**config.mk**
```make
export PLATFORM = ihp-sg13g2
export DESIGN_NAME = delay_pipe
export DESIGN_NICKNAME = d
export VERILOG_FILES = /design/src/rtl/delay_pipe_pkg.sv /design/src/rtl/delay_pipe_stage.sv /design/src/rtl/delay_pipe.sv
export SDC_FILE = /design/constraint.sdc
export NUM_CORES = 1
export LEC_CHECK = 0
export ABC_CLOCK_PERIOD_IN_PS = 800
export BUFFER_PORTS_ARGS = -buffer_cell sg13g2_buf_4
export CORE_ASPECT_RATIO = 1.25
export CORE_MARGIN = 20
export CORE_UTILIZATION = 53
export CTS_CLUSTER_SIZE = 6
export DETAILED_ROUTE_END_ITERATION = 6
export HOLD_SLACK_MARGIN = 0.12
export PLACE_DENSITY = 0.78
export SYNTH_ARGS = -nofsm -noshare
export SYNTH_HDL_FRONTEND = slang
export SYNTH_SLANG_ARGS = --single-unit
export TNS_END_PERCENT = 100
```
**constraint.sdc**
```tcl
create_clock -name clk -period 0.8 [get_ports clk]
set_clock_uncertainty 0.05 [all_clocks]
set_input_delay 0.16 -clock clk [delete_from_list [all_inputs] [get_ports clk]]
set_output_delay 0.16 -clock clk [all_outputs]
set_load 0.005 [all_outputs]
```
**src/rtl/delay_pipe_pkg.sv**
```systemverilog
// Shared constants and helpers for the delay_pipe elastic delay line.
package delay_pipe_pkg;

  // Backpressure modes selectable through the MODE parameter.
  localparam int unsigned DELAY_MODE_LOCKSTEP = 0;
  localparam int unsigned DELAY_MODE_COLLAPSE = 1;

  // Width of an occupancy counter that must represent 0..latency inclusive.
  function automatic int unsigned count_width(input int unsigned latency);
    return $clog2(latency + 1);
  endfunction

endpackage

```
**src/rtl/delay_pipe_stage.sv**
```systemverilog
// One stage of the delay line: a valid bit plus a payload register.
// The payload only loads when a valid token arrives, so bubbles do not toggle it.
module delay_pipe_stage #(
  parameter int unsigned DATA_WIDTH = 32
) (
  input  logic                  clk,
  input  logic                  rst,
  input  logic                  en,
  input  logic                  valid_prev,
  input  logic [DATA_WIDTH-1:0] data_prev,
  output logic                  valid,
  output logic [DATA_WIDTH-1:0] data
);

  logic                  valid_q;
  logic [DATA_WIDTH-1:0] data_q;

  // Stage register: reset wins, otherwise advance on en with load-gated data.
  always_ff @(posedge clk) begin
    if (rst) begin
      valid_q <= 1'b0;
      data_q  <= '0;
    end else if (en) begin
      valid_q <= valid_prev;
      if (valid_prev) begin
        data_q <= data_prev;
      end
    end
  end

  assign valid = valid_q;
  assign data  = data_q;

endmodule

```
**src/rtl/delay_pipe.sv**
```systemverilog
// Elastic fixed-latency delay line carrying a payload beside its valid token.
// MODE selects lockstep stalling (whole line freezes on !ready_in) or collapse
// (empty stages keep advancing so bubbles are squeezed out). Also reports how
// many stages currently hold a token.
module delay_pipe
  import delay_pipe_pkg::*;
#(
  parameter int unsigned DATA_WIDTH = 32,
  parameter int unsigned LATENCY    = 4,
  parameter int unsigned MODE       = 0
) (
  input  logic                             clk,
  input  logic                             rst,
  input  logic [DATA_WIDTH-1:0]            data_in,
  input  logic                             valid_in,
  output logic                             ready_out,
  output logic [DATA_WIDTH-1:0]            data_out,
  output logic                             valid_out,
  input  logic                             ready_in,
  output logic [count_width(LATENCY)-1:0]  count
);

  localparam int unsigned CountWidth = count_width(LATENCY);

  // Reject nonsensical configurations at elaboration time.
  if (DATA_WIDTH < 1) begin : g_bad_width
    $error("delay_pipe: DATA_WIDTH must be at least 1");
  end
  if (LATENCY < 1) begin : g_bad_latency
    $error("delay_pipe: LATENCY must be at least 1");
  end
  if (MODE != DELAY_MODE_LOCKSTEP && MODE != DELAY_MODE_COLLAPSE) begin : g_bad_mode
    $error("delay_pipe: MODE must be 0 (lockstep) or 1 (collapse)");
  end

  logic [LATENCY-1:0]    v;
  logic [DATA_WIDTH-1:0] d [LATENCY];
  logic [LATENCY-1:0]    en;
  logic                  en_acc;

  logic                  accept_in;
  logic                  transfer_out;
  logic [CountWidth-1:0] count_d, count_q;

  // Stage enables. In collapse mode en[i] = en[i+1] | ~v[i], unrolled from the
  // tail with a running OR so no bit of en feeds back into the same vector.
  always_comb begin
    en     = '0;
    en_acc = ready_in;
    if (MODE == DELAY_MODE_COLLAPSE) begin
      for (int i = int'(LATENCY) - 1; i >= 0; i--) begin
        en_acc = en_acc | ~v[i];
        en[i]  = en_acc;
      end
    end else begin
      en = {LATENCY{ready_in}};
    end
  end

  assign ready_out = en[0];

  for (genvar i = 0; i < LATENCY; i++) begin : g_stage
    logic                  valid_prev;
    logic [DATA_WIDTH-1:0] data_prev;

    if (i == 0) begin : g_head
      assign valid_prev = valid_in;
      assign data_prev  = data_in;
    end else begin : g_body
      assign valid_prev = v[i-1];
      assign data_prev  = d[i-1];
    end

    delay_pipe_stage #(
      .DATA_WIDTH(DATA_WIDTH)
    ) u_stage (
      .clk       (clk),
      .rst       (rst),
      .en        (en[i]),
      .valid_prev(valid_prev),
      .data_prev (data_prev),
      .valid     (v[i]),
      .data      (d[i])
    );
  end

  assign valid_out = v[LATENCY-1];
  assign data_out  = d[LATENCY-1];

  assign accept_in    = valid_in & ready_out;
  assign transfer_out = valid_out & ready_in;

  // Occupancy: +1 per accepted token, -1 per token leaving; both cancel out.
  always_comb begin
    count_d = count_q;
    if (accept_in && !transfer_out) begin
      count_d = count_q + CountWidth'(1);
    end else if (!accept_in && transfer_out) begin
      count_d = count_q - CountWidth'(1);
    end
  end

  // Occupancy register.
  always_ff @(posedge clk) begin
    if (rst) begin
      count_q <= '0;
    end else begin
      count_q <= count_d;
    end
  end

  assign count = count_q;

endmodule

```
**ihp-sg13g2_excerpts/config.mk**
```make
# From ihp-sg13g2/config.mk (excerpt)
# A value set with ?= is a default, which the design's own settings replace.
export DONT_USE_CELLS += \
sg13g2_lgcp_1 \
sg13g2_sighold \
sg13g2_slgcp_1 \
sg13g2_dfrbp_2
export IO_PLACER_V ?= Metal2
export IO_PLACER_H ?= Metal3
export CORE_MARGIN ?= 17.5
export PLACE_DENSITY ?= 0.65
export MIN_ROUTING_LAYER    ?= Metal2
export MAX_ROUTING_LAYER    ?= Metal5
```
**ihp-sg13g2_excerpts/tech.lef**
```lef
# From ihp-sg13g2/lef/sg13g2_tech.lef (excerpt)
LAYER Metal2
  TYPE ROUTING ;
  DIRECTION VERTICAL ;
  PITCH 0.48 ;
  WIDTH 0.20 ;
END Metal2
LAYER Metal3
  TYPE ROUTING ;
  DIRECTION HORIZONTAL ;
  PITCH 0.42 ;
  WIDTH 0.20 ;
END Metal3
LAYER Metal4
  TYPE ROUTING ;
  DIRECTION VERTICAL ;
  PITCH 0.48 ;
  WIDTH 0.20 ;
END Metal4
LAYER Metal5
  TYPE ROUTING ;
  DIRECTION HORIZONTAL ;
  PITCH 0.42 ;
  WIDTH 0.20 ;
END Metal5
# From ihp-sg13g2/lef/sg13g2_stdcell.lef (excerpt)
SITE CoreSite
  CLASS CORE ;
  SIZE 0.48 BY 3.78 ;
END CoreSite
```
**ihp-sg13g2_excerpts/setRC.tcl**
```tcl
# From ihp-sg13g2/setRC.tcl (excerpt)
# Resistance in kohm and capacitance in pF, per um of wire. Final timing uses extracted values instead.
set_layer_rc -layer Metal2 -resistance 2.53519E-03 -capacitance 1.69121E-04
set_layer_rc -layer Metal3 -resistance 1.54329E-03 -capacitance 1.82832E-04
set_layer_rc -layer Metal4 -resistance 6.31424E-04 -capacitance 1.66454E-04
set_layer_rc -layer Metal5 -resistance 6.84051E-04 -capacitance 8.57431E-05
set_wire_rc -signal -resistance 2.07259E-03 -capacitance 1.73072E-04
set_wire_rc -clock -resistance 2.48603E-03 -capacitance 1.44812E-04
```
**ihp-sg13g2_excerpts/cells.lib**
```liberty
/* Parts of the Liberty data used for synthesis and timing (excerpt, values as in the source).
   Cells: for some kinds of gate, the type with the most total area after synthesis of run 1. Some
   cells of the worst setup path after synthesis of run 1 are included. Some of that path's arcs
   have their delay table, in full. Further tables are examples, with their first few index points
   only. Everything else is left out. */
/* ihp-sg13g2/lib/sg13g2_stdcell_typ_1p20V_25C.lib */
library (sg13g2_stdcell_typ_1p20V_25C) {
  delay_model : table_lookup;
  capacitive_load_unit (1,pf);
  leakage_power_unit : "1pW";
  time_unit : "1ns";
  voltage_unit : "1V";
  nom_temperature : 25;
  nom_voltage : 1.2;
  operating_conditions (sg13g2_stdcell_typ_1p20V_25C) {
    process : 1;
    temperature : 25;
    voltage : 1.2;
  }
  lu_table_template (TIMING_DELAY_7x7ds1) {
    variable_1 : input_net_transition;
    variable_2 : total_output_net_capacitance;
  }
  power_lut_template (passive_POWER_7x1ds1) {
    variable_1 : input_transition_time;
  }
  cell (sg13g2_a21oi_2) {
    area : 14.5152;
    cell_leakage_power : 228.946;
    pin (Y) {
      direction : "output";
      function : "!((A1*A2)+B1)";
    }
    pin (A1) {
      direction : "input";
      capacitance : 0.00581304;
    }
    pin (A2) {
      direction : "input";
      capacitance : 0.00608028;
    }
    pin (B1) {
      direction : "input";
      capacitance : 0.00564011;
    }
  }
  cell (sg13g2_dfrbpq_1) {
    area : 48.9888;
    cell_leakage_power : 510.516;
    pin (Q) {
      direction : "output";
      function : "IQ";
    }
    pin (CLK) {
      direction : "input";
      capacitance : 0.00276968;
      internal_power () {
        rise_power (passive_POWER_7x1ds1) {
          index_1 ("0.0186, 0.0966");
          values ( \
            "0.0110468, 0.0106605" \
          );
        }
      }
    }
    pin (D) {
      direction : "input";
      capacitance : 0.00141962;
    }
    pin (RESET_B) {
      direction : "input";
      capacitance : 0.00508666;
    }
    ff (IQ,IQN) {
      clear : "RESET_B'";
      clocked_on : "CLK";
      next_state : "D";
    }
  }
  cell (sg13g2_nand2_2) {
    area : 10.8864;
    cell_leakage_power : 160.595;
    pin (Y) {
      direction : "output";
      function : "!(A*B)";
    }
    pin (A) {
      direction : "input";
      capacitance : 0.00559162;
    }
    pin (B) {
      direction : "input";
      capacitance : 0.00571313;
    }
  }
  cell (sg13g2_nor2b_1) {
    area : 9.072;
    pin (Y) {
      direction : "output";
      function : "!(A+!B_N)";
      timing () {
        related_pin : "B_N";
        timing_sense : positive_unate;
        timing_type : combinational;
        cell_rise (TIMING_DELAY_7x7ds1) {
          index_1 ("0.0186, 0.0966, 0.174, 0.3294, 0.6408, 1.263, 2.5074");
          index_2 ("0.001, 0.0234, 0.039, 0.0648, 0.108, 0.18, 0.3");
          values ( \
            "0.0718906, 0.203199, 0.292994, 0.441362, 0.689935, 1.10338, 1.79305", \
            "0.105429, 0.236985, 0.327056, 0.475574, 0.724119, 1.13847, 1.82787", \
            "0.126989, 0.258726, 0.348764, 0.49739, 0.746092, 1.15988, 1.85035", \
            "0.15766, 0.290193, 0.380441, 0.529099, 0.777586, 1.19165, 1.88131", \
            "0.199678, 0.335331, 0.425212, 0.574097, 0.822785, 1.23694, 1.92687", \
            "0.257633, 0.399417, 0.489182, 0.638048, 0.887326, 1.3009, 1.99071", \
            "0.33249, 0.488753, 0.578974, 0.728364, 0.977157, 1.39116, 2.08124" \
          );
        }
      }
    }
    pin (A) {
      direction : "input";
      capacitance : 0.00292348;
    }
    pin (B_N) {
      direction : "input";
      capacitance : 0.00226593;
    }
  }
  cell (sg13g2_or3_1) {
    area : 12.7008;
    pin (X) {
      direction : "output";
      function : "(A+B+C)";
      timing () {
        related_pin : "C";
        timing_sense : positive_unate;
        timing_type : combinational;
        cell_fall (TIMING_DELAY_7x7ds1) {
          index_1 ("0.0186, 0.0966, 0.174, 0.3294, 0.6408, 1.263, 2.5074");
          index_2 ("0.001, 0.0234, 0.039, 0.0648, 0.108, 0.18, 0.3");
          values ( \
            "0.11264, 0.18736, 0.225768, 0.284654, 0.381402, 0.541525, 0.807811", \
            "0.141305, 0.216676, 0.254781, 0.314059, 0.410709, 0.570823, 0.837259", \
            "0.164365, 0.241043, 0.27962, 0.339115, 0.436031, 0.596188, 0.862563", \
            "0.199386, 0.278259, 0.316905, 0.37684, 0.474305, 0.634851, 0.901166", \
            "0.247848, 0.333104, 0.372336, 0.432446, 0.529649, 0.690653, 0.957826", \
            "0.310212, 0.407046, 0.448191, 0.509213, 0.606431, 0.766258, 1.0334", \
            "0.393843, 0.510343, 0.555991, 0.619816, 0.718433, 0.879112, 1.14576" \
          );
        }
      }
    }
    pin (A) {
      direction : "input";
      capacitance : 0.00259423;
    }
    pin (B) {
      direction : "input";
      capacitance : 0.00252763;
    }
    pin (C) {
      direction : "input";
      capacitance : 0.00240308;
    }
  }
}
```
Use of the excerpt's cells after synthesis of run 1
{ "synth_cell_usage": {"columns": ["lib_cell", "count", "area_um2"], "rows": [
  ["dfrbpq_1", 135, 6613.5],
  ["a21oi_2", 120, 1741.8],
  ["nand2_2", 120, 1306.4],
  ["nor2b_1", 3, 27.2],
  ["or3_1", 1, 12.7],
  ["other types (17)", 221, 2369.6],
  ["total", 600, 12071.2]
]} }

Slew, load and delay along the worst setup path after synthesis of run 1
OpenSTA, ideal clock, no wires.
{ "synth_launch": {"path_type": "reg-to-reg", "launch_clock_arrival_ns": 0.0000} }
{ "synth_path_arcs": {"columns": ["lib_cell", "pins", "edge_in_out", "in_slew_ns", "load_cap_pF", "arc_delay_ns", "t_out_ns"], "rows": [
  ["dfrbpq_1", "CLK to Q", "rise to rise", 0.0000, 0.0269, 0.2222, 0.2222],
  ["nor2b_1", "B_N to Y", "rise to rise", 0.1172, 0.0032, 0.1239, 0.3461],
  ["a22oi_1", "B1 to Y", "rise to fall", 0.0524, 0.0055, 0.0700, 0.4161],
  ["or3_1", "C to X", "fall to fall", 0.0667, 0.0030, 0.1370, 0.5532],
  ["a21oi_1", "A2 to Y", "fall to rise", 0.0346, 0.0014, 0.0632, 0.6163]
]} }
{ "synth_capture": {"arrival_time_ns": 0.6163, "t_required_ns": 0.6211, "setup_slack_ns": 0.0048} }

==> flow_results.org, run 1 <==
** Finish
- Number of diodes added for antenna fixing :: 0
- At the end of the flow, the number of nets in the layout was between 1000 and 1500.
- The post-route netlist has approximately half of its cells at a drive strength greater than 1.
- Multi-input combinational cell area :: 4500 um^2
- Once layout is complete, the cells apart from fillers number between 1000 and 1500.
- Sequential Area :: between 6000 and 7000 um^2
- Counting the fill cells in the layout gives 712.
- Compared with the post-synthesis result, the final layout area differs by 48.0%.

** Clocking
- Clock sinks :: about 140
- TritonCTS clock tree :: done
- In this run the clock root is driven by a buf_8.
- The clock passes through at most 3 buffers.
- Clk pin slew, worst setup/hold paths :: 0.03 ns
- The H-tree was split into 5 levels.
- In this run, CTS created clock tree buffers numbering 49.
- The later pin in the worst-skew pair is clocked with a latency of 0.37 ns.

** Worst setup path
- For the worst setup path, the data arrival time is 1.14 ns.
- Startpoint type of the worst setup path :: register
- Max FO, Critical Path :: 5
- Worst setup path class :: reg -> reg
- Required time reported for the critical path endpoint :: 1.00 ns
- The worst setup path is captured at a register.

** Timing
- Final number of hold-violating endpoints :: 0
- The tightest hold path in the finished design has a slack of approximately 0.13 ns.
- Final slew viol count :: 0
- Of the available clock period, the critical path in the final layout requires 118%.
- Setup repair after global routing could not meet its margin everywhere.
- Final critical path time including I/O delays and setup :: between 0.9 and 1 ns
- For the pin with the worst max-slew slack, the measured transition is about 0.18 ns.
- For the final routed database, the setup TNS stands at -2.78 ns.
- In the post-route analysis, the smallest setup slack over all paths is -0.146 ns.
- Static timing analysis puts the maximum clock frequency at around 1100 MHz.
- Headroom to the max-slew limit :: between 90% and 100%
- Setup violations remaining at the end of the flow were counted as around 100.
- The number of max-fanout violations in the final report was 1.

** Min path
- Path type of the worst min-delay path :: in -> reg

** Floorplan
- For this configuration, the core starts out at a cell density of 55.3%.
- Pin placement for this block handled 73 I/O pins.
- Die width :: ~170 um
- The core region is between 20000 and 25000 um^2.
- Die Span Y :: between 200 and 250 um
- The die covers between 30000 and 40000 um^2.
- Tap cell count :: 0
- Number of placement rows :: 43

** Logic synthesis
- Cell area after technology mapping :: around 12000 um^2
- A synthesized cell averages ~20 um^2.
- Count of different cell masters after synthesis :: 22
- Seq cells post-synth :: 135
- Cells after synthesis :: 600
- Number of synthesis warnings :: 1
- Sequential elements use 54.8% of the synthesized area.

** Outcome
- The flow ran to the end, but the final reports show violations.
- Violations in the final reports :: fanout limit, setup timing

** Place
- Worst Setup Slack post-DPL :: -0.123 ns
- In this run the tool buffered the top-level ports with just over 70 buffer cells.
- Routability congestion estimate :: 0.521
- Counting tap cells, the placed design contains a total of around 850 instances.
- Hpwl dp :: between 10 and 15 mm

** Route
- DRT antenna net count :: 0
- Via total after detailed routing :: 5104
- The pre-antenna-repair detailed-routing pass consisted of 4 iterations.
- Dividing the detail-routed wire length by the instance count gives between 20 and 25 um.
- Residual DRC :: 0
- DRC violation total after the first TritonRoute iteration :: between 150 and 200
- The final layout contains routed wiring with a total length of around 23 mm.
- After detailed routing, the number of vias per cell comes to 5.05.

** Global routing
- Total gr overflow :: 0
- Global routing used 8.10% of the available tracks.
- Antenna violations before repair :: 0
- The first global-routing pass estimated between 30 and 40 mm of wire.
- Largest net degree at the start of global routing :: 17
- Via count of the first global-routing pass :: ~5500

** Power
- Static leakage power :: ~460 nW
- Total power divided by cell area :: 1040 nW/um^2
- VDD sags by at most about 44 mV.

** Job
- The tool flagged a number of max-cap violations equal to 0.
worst max-delay path: stages, from the launching register on:
cell and delay, ns:
dfrbpq_2 0.20, buf_8 0.09, nor2b_1 0.10, a22oi_1 0.10, or3_1 0.20, a21oi_2 0.09
logic make-up after synthesis:
kind of cell,count (synthesis),synth area share (%)
and+or+nand+nor,279,20.6
buffers and inverters,46,8.49
DFF,135,54.8
xor gates and xnor gates,2,0.240
other,1,0.0601
muxes,1,0.150
AOI/OAI and AO/OA,136,15.6
placed cells by master, fill, tap and decap left out, drive strengths merged:
cell type      n
buf          278
nand2        261
tiehi        135
dfrbpq       135
a21oi        134
dlygate4sd3   36
nor2           8
inv            8
and2           5
nor2b          3
xnor2          2
nand2b         1
mux2           1
a22oi          1
o21ai          1
or3            1
state kept, by name, indices dropped and copies added, names as in the netlist:
register               cells
g_stage.u_stage.valid      4
count                      3
g_stage.u_stage.data     128
cell type report:
cell class	instances	area share [%]
Multi-Input combinational cell	418	25.2
Tie cell	135	5.49
Timing Repair Buffer	265	23.3
Clock inverter	7	0.213
Clock buffer	49	8.42
Inverter	1	0.0406
Sequential cell	135	37.4
layer usage:
metal	wire [um]	global-route usage, %	vias up
Metal5	0	0	-
Metal4	452	0	0
Metal3	8970	11.8	65
Metal2	13200	21.9	2300
Metal1	-	-	2739
where the power goes:
group | internal (mW) | switching, mW
logic | 0.468 | 0.415
registers | 9.27 | 0.0430
clock network | 5.94 | 2.50
final timing paths:
check / from / end / slack [ns] / cells past startpoint
setup / recovery: g_stage[3].u_stage.valid$_SDFFE_PP0P_ / count[2]$_SDFFE_PP0P_ / -0.15 / 5
hold / removal: valid_in / g_stage[0].u_stage.data[6]$_SDFFE_PP0P_ / 0.13 / 5
setup reg to reg: g_stage[3].u_stage.valid$_SDFFE_PP0P_ / count[2]$_SDFFE_PP0P_ / -0.15 / 5
hold reg to reg: g_stage[2].u_stage.data[27]$_SDFFE_PP0P_ / g_stage[3].u_stage.data[27]$_SDFFE_PP0P_ / 0.23 / 2
stage by stage:
step / cell area (um^2) / power [mW] / util [%]
6_report: 17900 / 18.6 / 81.8
2_1_floorplan: 13000 / 9.79 / -
3_3_place_gp: 14500 / 10.0 / 66.6
3_5_place_dp: 14500 / 10.1 / 66.6
4_1_cts: 17500 / 18.6 / 80.1
5_1_grt: 17900 / 19.1 / 81.8
cell usage after synthesis:
cell type / n / area share (%)
and2_1: 1 / 0.075
buf_4: 10 / 1.2
a21oi_2: 120 / 14
nor2_1: 8 / 0.48
or3_1: 1 / 0.11
nand2b_1: 1 / 0.075
buf_16: 14 / 5.3
o21ai_1: 1 / 0.075
mux2_1: 1 / 0.15
xnor2_1: 2 / 0.24
dfrbpq_1: 135 / 55
a21oi_1: 14 / 1.1
nand2_1: 141 / 8.5
tiehi: 1 / 0.060
nand2_2: 120 / 11
a22oi_1: 1 / 0.090
inv_2: 1 / 0.060
nor2b_1: 3 / 0.23
and2_2: 4 / 0.36
buf_2: 11 / 0.83
buf_8: 4 / 0.78
buf_1: 6 / 0.36
timing repair:
item                                    CTS  global route
pin swaps                                17             2
setup buffers                            47            26
endpoints found under the hold margin    61             0
endpoints found under the setup margin  110           125
hold buffers                             37             0
resized for setup                        82            32
(Power assumes the default switching activity.)
==> inputs of run 2 (changes only) <==
- CORE_MARGIN: 20 -> default
- CORE_UTILIZATION: 53 -> 54
- CTS_BUF_LIST: default -> sg13g2_buf_8
- PLACE_DENSITY: 0.78 -> 0.79
==> run 2 against run 1 <==
  * Non-clock buffer count increased by 3
  * Worst setup slack gained 0.060 ns
  * Largest cell class unchanged
  * Global-route usage up 0.27 points
  * Die area shrank 6.6%
  * Design area fell by 1.1%
  * Clock-buffer cell count stayed put
  * First-iteration DRC count increased by 24%
  * Critical endpoint is now count[1]$_SDFFE_PP0P_
  * Combinational power decreased by 2.9%
  * Flip-flop and latch count did not move
  * The run still ends with fanout limit, setup timing unresolved
==> flow_results.org, run 2 (synthesis results as in run 1) <==
** Outcome
- The flow ran to the end, but the final reports show violations.
- Violations in the final reports :: fanout limit, setup timing

** Timing
- The post-layout minimum cycle time was 0.885 ns (-0.0602 ns).
- Peak clock frequency supported by timing :: 1130 MHz (+6.8%)
- The total setup violations reported at the end of the flow came to 40 (-60%).
- The post-route clock period utilization was 111% (-7.5 points).
- Headroom to the max-slew limit :: 90.7% (-2.3 points)
- Sum Neg Setup Slack :: -1.05 ns (+1.72 ns)
- The number of hold violations in the final report was 0 (unchanged).
- Setup repair after global routing could not meet its margin everywhere.
- The number of max-fanout violations in the final report came to 1 (unchanged).
- The worst slack on hold paths came to 0.154 ns (+0.0244 ns).
- Min setup slack post-route :: -0.0854 ns (+0.0602 ns)
- The slew of the pin with the lowest slew margin came to 0.232 ns (+0.0567 ns).
- Final slew viol count :: 0 (unchanged)

** Route
- Drt via density :: 5.12 (+1.2%)
- The wire length on Metal3 came to 9.03 mm (+0.71%).
- Residual DRC :: 0 (unchanged)
- The post-detailed-routing wire length came to 23.2 mm (+2.5%).
- The count of antenna-violating nets left after detailed routing is 0 (unchanged).
- DRC violation total after the first TritonRoute iteration :: 234 (+24%)
- The first-pass detailed-route iteration total came to 4 (unchanged).
- The via count of the routed design is 5183 (+1.5%).
- The length of routed Metal4 wiring came to 250 um (-45%).
- Post-route Metal2 wirelength :: 13.9 mm (+5.3%)
- The per-cell routed wire length was 22.9 um (+2.2%).

** Global routing
- GRT Overall Usage :: 8.37% (+0.27 points)
- Antenna violations before repair :: 0 (unchanged)
- The total grt overflow was 0 (unchanged).
- The via count of the first global-routing pass was 5490 (+0.68%).
- The maximum number of pins on one net before global-route repair was 17 (unchanged).
- The global-route wire length before repair was 33.5 mm (-2.1%).

** Clocking
- Clock sinks :: 135 (unchanged)
- Total CTS buffers :: 49 (unchanged)
- The tree is rooted in a buf_8.
- The clock transition at the register clock pins on the worst setup and hold paths after CTS was 0.03 ns (about the same).
- Level count of the clock H-tree :: 5 (unchanged)
- Longest Clk Path Bufs :: 3 (unchanged)
- The source-to-sink clock delay at the later pin of the worst-skew pair came to 0.30 ns (-0.07 ns).
- TritonCTS built the clock tree.

** Finish
- Most frequent standard cell in the layout excluding fill and tap cells :: nand2_2
- The ratio of cells with drive above 1 in the final layout came to 52.3% (+3.2 points).
- Layout-stage area growth over the synthesis result :: 46.3%
- Final design instance area without fill :: 17700 um^2 (-1.1%)
- Number of diodes added for antenna fixing :: 0 (unchanged)
- Top library cells by usage in the layout, fill and taps aside :: nand2_2, tiehi, a21oi_2
- The number of flip-flops under the largest register name came to 128 (unchanged).
- The fill cell instance count of the final layout came to 716 (+0.56%).
- Number of nets in the finished design :: 1044 (+0.29%)

** Worst setup path
- Startpoint type of the worst setup path :: register
- RR Endpoint :: count[1]$_SDFFE_PP0P_
- The setup slack of the worst register-to-register path is -0.09 ns (+0.06 ns).
- Max FO, Critical Path :: 4 (-1)
- The worst reg2reg path depth is 5 (unchanged).
- In this run the critical register-to-register path is launched from g_stage[3].u_stage.valid$_SDFFE_PP0P_.
- The setup path with the least slack is of type reg -> reg.
- Required time reported for the critical path endpoint :: 0.93 ns (-0.07 ns)
- STA classifies the critical path endpoint as a register.
- Launch point of the critical path :: g_stage[3].u_stage.valid$_SDFFE_PP0P_
- Crit path arrival time :: 1.02 ns (-0.12 ns)

** Floorplan
- The area of the die was 34100 um^2 (-6.6%).
- Number of placement rows :: 43 (unchanged)
- Initial core utilization :: 55.7% (+0.40 points)
- Tap cell count :: 0 (unchanged)
- The core area came to 21700 um^2 (-0.71%).
- Number of I/O pins :: 73 (unchanged)
- Die Span Y :: 202 um (-3.1%)
- Die width :: 169 um (-3.6%)

** Place
- Hpwl dp :: 14.8 mm (+6.1%)
- The post-placement setup slack is -0.139 ns (-0.0161 ns).
- Area of placed instances :: 14400 um^2 (-1.3%)
- Routability congestion estimate :: 0.514 (-1.3%)
- The number of port buffers came to 72 (unchanged).

** Power
- Total power divided by cell area :: 956 nW/um^2 (-8.4%)
- Static leakage power :: 451 nW (-1.0%)
- Maximum vdd drop :: 12.6 mV (-72%)

** Min path
- Worst min-delay path endpoint :: g_stage[2].u_stage.data[12]$_SDFFE_PP0P_
- Cell depth of the worst hold path :: 3 (-2)
- The path class of the tightest hold or removal check is in -> reg.
- Worst hold path startpoint :: rst

** Job
- Max-cap check violation count :: 0 (unchanged)
## run 2: cell count changes in the layout (fill, tap and decap cells not counted), moves of 2 or more
cell and change:
nor2_1 -2, nand2_2 +35, buf_4 -3, dlygate4sd3_1 -2, nand2_1 -35, buf_8 +16, nor2_2 +2, buf_16 -15
buf_1 +7
## run 2: critical path: stages, from the launching register on
cell and delay (ns):
dfrbpq_2 0.20, buf_1 0.09, buf_8 0.08, nand2b_1 0.09, a21oi_2 0.09, mux2_1 0.16
## run 2: worst max-delay path by stage
stage                                               endpoint  slack, ns  cells past startpoint
floorplan                              count[2]$_SDFFE_PP0P_      0.005                      4
detailed placement  g_stage[3].u_stage.data[18]$_SDFFE_PP0P_      -0.14                      6
finish                                 count[1]$_SDFFE_PP0P_      -0.09                      5
CTS                                                valid_out      -0.08                      2
global route                           count[0]$_SDFFE_PP0P_      -0.12                      6
global placement    g_stage[0].u_stage.data[30]$_SDFFE_PP0P_      -0.08                      6
## run 2: what timing repair did
item / 4_1_cts / 5_1_grt
resized for setup: 57 / 117
hold endpoints to repair: 38 / 0
hold buffers: 34 / 0
endpoints found under the setup margin: 79 / 100
pin swaps: 3 / 42
setup buffers: 34 / 35
## run 2: power breakdown
part           internal, mW  switching [mW]
combinational         0.439           0.419
clock                  4.50            2.21
sequential             9.28          0.0435
total                  14.2            2.67
## run 2: metal layers
layer,GRT usage (%),part of all wire [%]
Metal3,12.8,39
Metal4,0,1.1
Metal5,0,0
Metal2,21.6,60
## run 2: per-stage QoR
stage / total power [mW] / cells / utilization (%)
after floorplan: 9.79 / 734 / -
after global placement: 10.0 / 855 / 66.2
after detailed placement: 10.0 / 857 / 66.2
after CTS: 16.8 / 979 / 76.7
after global routing: 17.3 / 1013 / 81.4
final: 16.9 / 1013 / 81.4
## run 2: area by class of cell
| type | instances | area, um^2 | area share, % |
|---|---|---|---|
| timing repair buffer | 268 | 4170 | 23.6 |
| clock inverter | 7 | 38.1 | 0.216 |
| tie | 135 | 980 | 5.55 |
| multi-input combinational | 418 | 4620 | 26.2 |
| clock buffer | 49 | 1160 | 6.54 |
| inverter | 1 | 7.26 | 0.0411 |
| sequential | 135 | 6680 | 37.8 |
==> inputs of run 3 (changes only) <==
- ABC_AREA: default -> 1
- CORE_UTILIZATION: 54 -> 53
- PLACE_DENSITY: 0.79 -> 0.8
==> run 3 against run 2 <==
  * The run still ends with fanout limit, setup timing unresolved
  * Sequential share of layout area grew 3.7 points
  * First-iteration DRC count grew 89%
  * Fmax shrank 3.1%
  * Critical endpoint is now count[0]$_SDFFE_PP0P_
  * Largest power group unchanged
==> flow_results.org, run 3 <==
** Timing
- The max-slew headroom at the worst pin came to 93.4% (+2.7 points).
- Final slew viol count :: 0 (unchanged)
- Setup repair after global routing could not meet its margin everywhere.
- The sum of negative setup slack was -3.38 ns (-2.32 ns).
- Max-fanout violation count :: 1 (unchanged)
- Final period utilization :: 114% (+3.6 points)
- The highest attainable clock frequency is 1090 MHz (-3.1%).
- The total setup violations reported at the end of the flow was 87 (+120%).
- The worst slack on hold paths is 0.136 ns (-0.0176 ns).
- The worst-case setup margin in the final layout is -0.114 ns (-0.0287 ns).
- Final critical path time including I/O delays and setup :: 0.914 ns (+0.0287 ns)
- The number of hold violations in the final report came to 0 (unchanged).
- The slew of the pin with the lowest slew margin was 0.166 ns (-0.0668 ns).

** Clocking
- Total CTS buffers :: 49 (unchanged)
- The buffer levels on the longest clock path came to 3 (unchanged).
- Level count of the clock H-tree :: 5 (unchanged)
- Root Buffer :: buf_8
- TritonCTS built the clock tree.
- Clock latency on the worst-skew pair :: 0.31 ns (about the same)
- Clk pin slew, worst setup/hold paths :: 0.03 ns (about the same)
- The number of clock sinks was 135 (unchanged).

** Finish
- Flip-flop count of the largest register, all copies and words added :: 128 (unchanged)
- Final Util :: 86.2% (+4.8 points)
- The library cells used most frequently in the layout, excluding fill and tap cells, are tiehi, o21ai_1, buf_8.
- The library cell used most frequently in the layout, excluding fill and tap cells, is tiehi.
- The number of inserted diodes is 0 (unchanged).
- Layout-stage area growth over the synthesis result :: 58.4%
- Final Non-Filler Cells :: 948 (-6.4%)
- Number of nets in the finished design :: 979 (-6.2%)
- The ratio of cells with drive above 1 in the final layout was 27.1% (-25 points).
- Final design instance area without fill :: 16100 um^2 (-8.9%)

** Route
- The first-pass detailed-route iteration total is 5 (+1).
- DRT antenna net count :: 0 (unchanged)
- Residual DRC :: 0 (unchanged)
- The post-detailed-routing wire length was 27.4 mm (+18%).
- The via count of the routed design was 5599 (+8.0%).
- The per-cell routed wire length came to 28.9 um (+26%).
- The via density per instance was 5.91 (+15%).
- The initial detailed-routing violation count is 443 (+89%).

** Power
- Power, Total :: 17.5 mW (+3.9%)
- The power density over the cells is 1090 nW/um^2 (+14%).
- Maximum vdd drop :: 28.7 mV (+130%)
- The reported leakage power was 361 nW (-20%).

** Logic synthesis
- After synthesis, the largest family of logic cells by area is compound AO/OA/AOI/OAI gates.
- Seq/Total Area, Yosys :: 65.1% (+10 points)
- Synthesized-area fraction occupied by xor and xnor cells :: 0% (-0.24 points)
- Cell type contributing the most total cell area after synthesis :: dfrbpq_1
- The most used flip-flop cell after synthesis is dfrbpq_1.
- The number of distinct library cell variants in the gate-level netlist after synthesis is 16 (-27%).
- The fraction of synthesized cell area taken by the top area cell type came to 65.1% (+10 points).
- The number of warnings issued by yosys is 1 (unchanged).
- The post-synthesis simple-gate area fraction was 2.18% (-18 points).
- Synthesized-area fraction occupied by ao, oa, aoi and oai cells :: 23.7% (+8.0 points)
- The commonest cells after synthesis are a21oi_1, dfrbpq_1, o21ai_1, inv_1, buf_2.
- The share of cell area taken by muxes after synthesis came to 0% (-0.15 points).
- Cell area after technology mapping :: 10200 um^2 (-16%)
- Cells after synthesis :: 560 (-6.7%)
- The number of synthesized register bits was 135 (unchanged).
- Synth area leaders :: dfrbpq_1, a21oi_1, o21ai_1
- The per-instance average area after synthesis was 18.1 um^2 (-9.9%).

** Worst setup path
- Crit path arrival time :: 1.03 ns (about the same)
- Number of cells on the worst reg-to-reg path :: 6 (+1)
- Ordered cell list for the critical path :: inv_2 -> nor2b_2 -> nor2_2 -> buf_1 -> o21ai_1 -> a21oi_1
- STA classifies the critical path startpoint as a register.
- Slowest Stage Delay on Critical Path :: 0.21 ns (about the same)
- The worst register-to-register path ends at count[0]$_SDFFE_PP0P_.
- The startpoint identified for the worst register-to-register timing path is g_stage[3].u_stage.valid$_SDFFE_PP0P_.
- The largest individual stage delay along the critical path comes from the cell dfrbpq_2.
- STA classifies the critical path endpoint as a register.
- Required time reported for the critical path endpoint :: 0.92 ns (about the same)
- The largest fanout of any net on the critical path was 4 (unchanged).
- The setup slack of the worst register-to-register path is -0.11 ns (-0.03 ns).
- The critical path in this run is classified as reg -> reg.

** Outcome
- Result of the run :: complete, but fails checks
- Violations in the final reports :: fanout limit, setup timing

** Floorplan
- Area of the placeable core :: 18700 um^2 (-14%)
- Area of the die :: 30100 um^2 (-12%)
- Number of placement rows :: 40 (-7.0%)
- Initial core utilization :: 54.4% (-1.2 points)
- The floorplan die width came to 159 um (-5.9%).
- Die Span Y :: 190 um (-6.1%)
- The I/O pin count is 73 (unchanged).
- The number of well taps was 0 (unchanged).

** Place
- The instance area at placement came to 13000 um^2 (-9.3%).
- The number of port buffers is 72 (unchanged).
- The HPWL reported at the end of detailed placement is 13.5 mm (-8.8%).
- The number of instances in the placed design is 809 (-5.6%).
- The post-placement setup slack came to -0.230 ns (-0.0906 ns).
- Routability congestion estimate :: 0.493 (-4.1%)

** Min path
- The hold-critical path depth was 4 (+1).
- Worst hold path startpoint :: valid_in
- The path with the worst hold slack has its endpoint at g_stage[0].u_stage.valid$_SDFFE_PP0P_.
- Path type of the worst min-delay path :: in -> reg

** Global routing
- The initial antenna violation count came to 0 (unchanged).
- Total gr overflow :: 0 (unchanged)
- First-pass GRT wire length :: 33.6 mm (+0.50%)
- The via count of the first global-routing pass was 5079 (-7.5%).
- GRT Overall Usage :: 9.70% (+1.3 points)
- The maximum number of pins on one net before global-route repair came to 17 (unchanged).

** Job
- The number of violations of the max-capacitance limit is 0 (unchanged).
## run 3: final cells by class
| type | instances | area (um^2) |
|---|---|---|
| tie cells | 135 | 980 |
| inverters | 90 | 519 |
| fillers | 495 | 2570 |
| repair buffers | 240 | 4010 |
| multi-input cells | 292 | 2700 |
| clock inverters | 7 | 38.1 |
| flip-flops and latches | 135 | 6680 |
| clock buffers | 49 | 1160 |
## run 3: how the worst max path moves through the flow
| stage | startpoint | endpoint | slack, ns | depth (start not counted) |
|---|---|---|---|---|
| 5_1_grt | count[1]$_SDFFE_PP0P_ | count[2]$_SDFFE_PP0P_ | -0.18 | 7 |
| 3_3_place_gp | ready_in | g_stage[1].u_stage.data[18]$_SDFFE_PP0P_ | -0.10 | 6 |
| 3_5_place_dp | rst | g_stage[0].u_stage.data[14]$_SDFFE_PP0P_ | -0.23 | 7 |
| 2_1_floorplan | g_stage[3].u_stage.valid$_SDFFE_PP0P_ | count[2]$_SDFFE_PP0P_ | 0.05 | 7 |
| 4_1_cts | g_stage[3].u_stage.valid$_SDFFE_PP0P_ | valid_out | -0.05 | 2 |
| 6_report | g_stage[3].u_stage.valid$_SDFFE_PP0P_ | count[0]$_SDFFE_PP0P_ | -0.11 | 6 |
## run 3: kinds of logic after synthesis
family / count (synthesis)
AOI/OAI and AO/OA: 265
DFF: 135
buffers and inverters: 132
and+or+nand+nor: 27
other: 1
## run 3: metal layers
| metal | vias up | wire length [um] | GRT usage (%) |
|---|---|---|---|
| Metal1 | 2627 | - | - |
| Metal4 | 0 | 2500 | 0.648 |
| Metal5 | - | 0 | 0 |
| Metal3 | 331 | 9830 | 13.0 |
| Metal2 | 2641 | 15100 | 27.0 |
## run 3: power by group
part	total (mW)	switching [mW]	internal, mW
Clock	6.93	2.43	4.50
Combinational	1.08	0.544	0.533
Sequential	9.53	0.0846	9.45
## run 3: timing repair
action                                 in CTS  in global routing
setup endpoints to repair                  84                134
hold buffers                               34                  0
endpoints found under the hold margin      36                  0
pin swaps                                   2                 14
gates resized for setup                    34                106
setup buffers                              17                 32
gates cloned                                0                  0
## run 3: worst max-delay path, delay by kind of cell, from the launching register on
| family | cells | cell delay (ns) |
|---|---|---|
| compound gates | 2 | 0.14 |
| simple gates | 2 | 0.22 |
| buf+inv | 2 | 0.16 |
| flops | 1 | 0.21 |
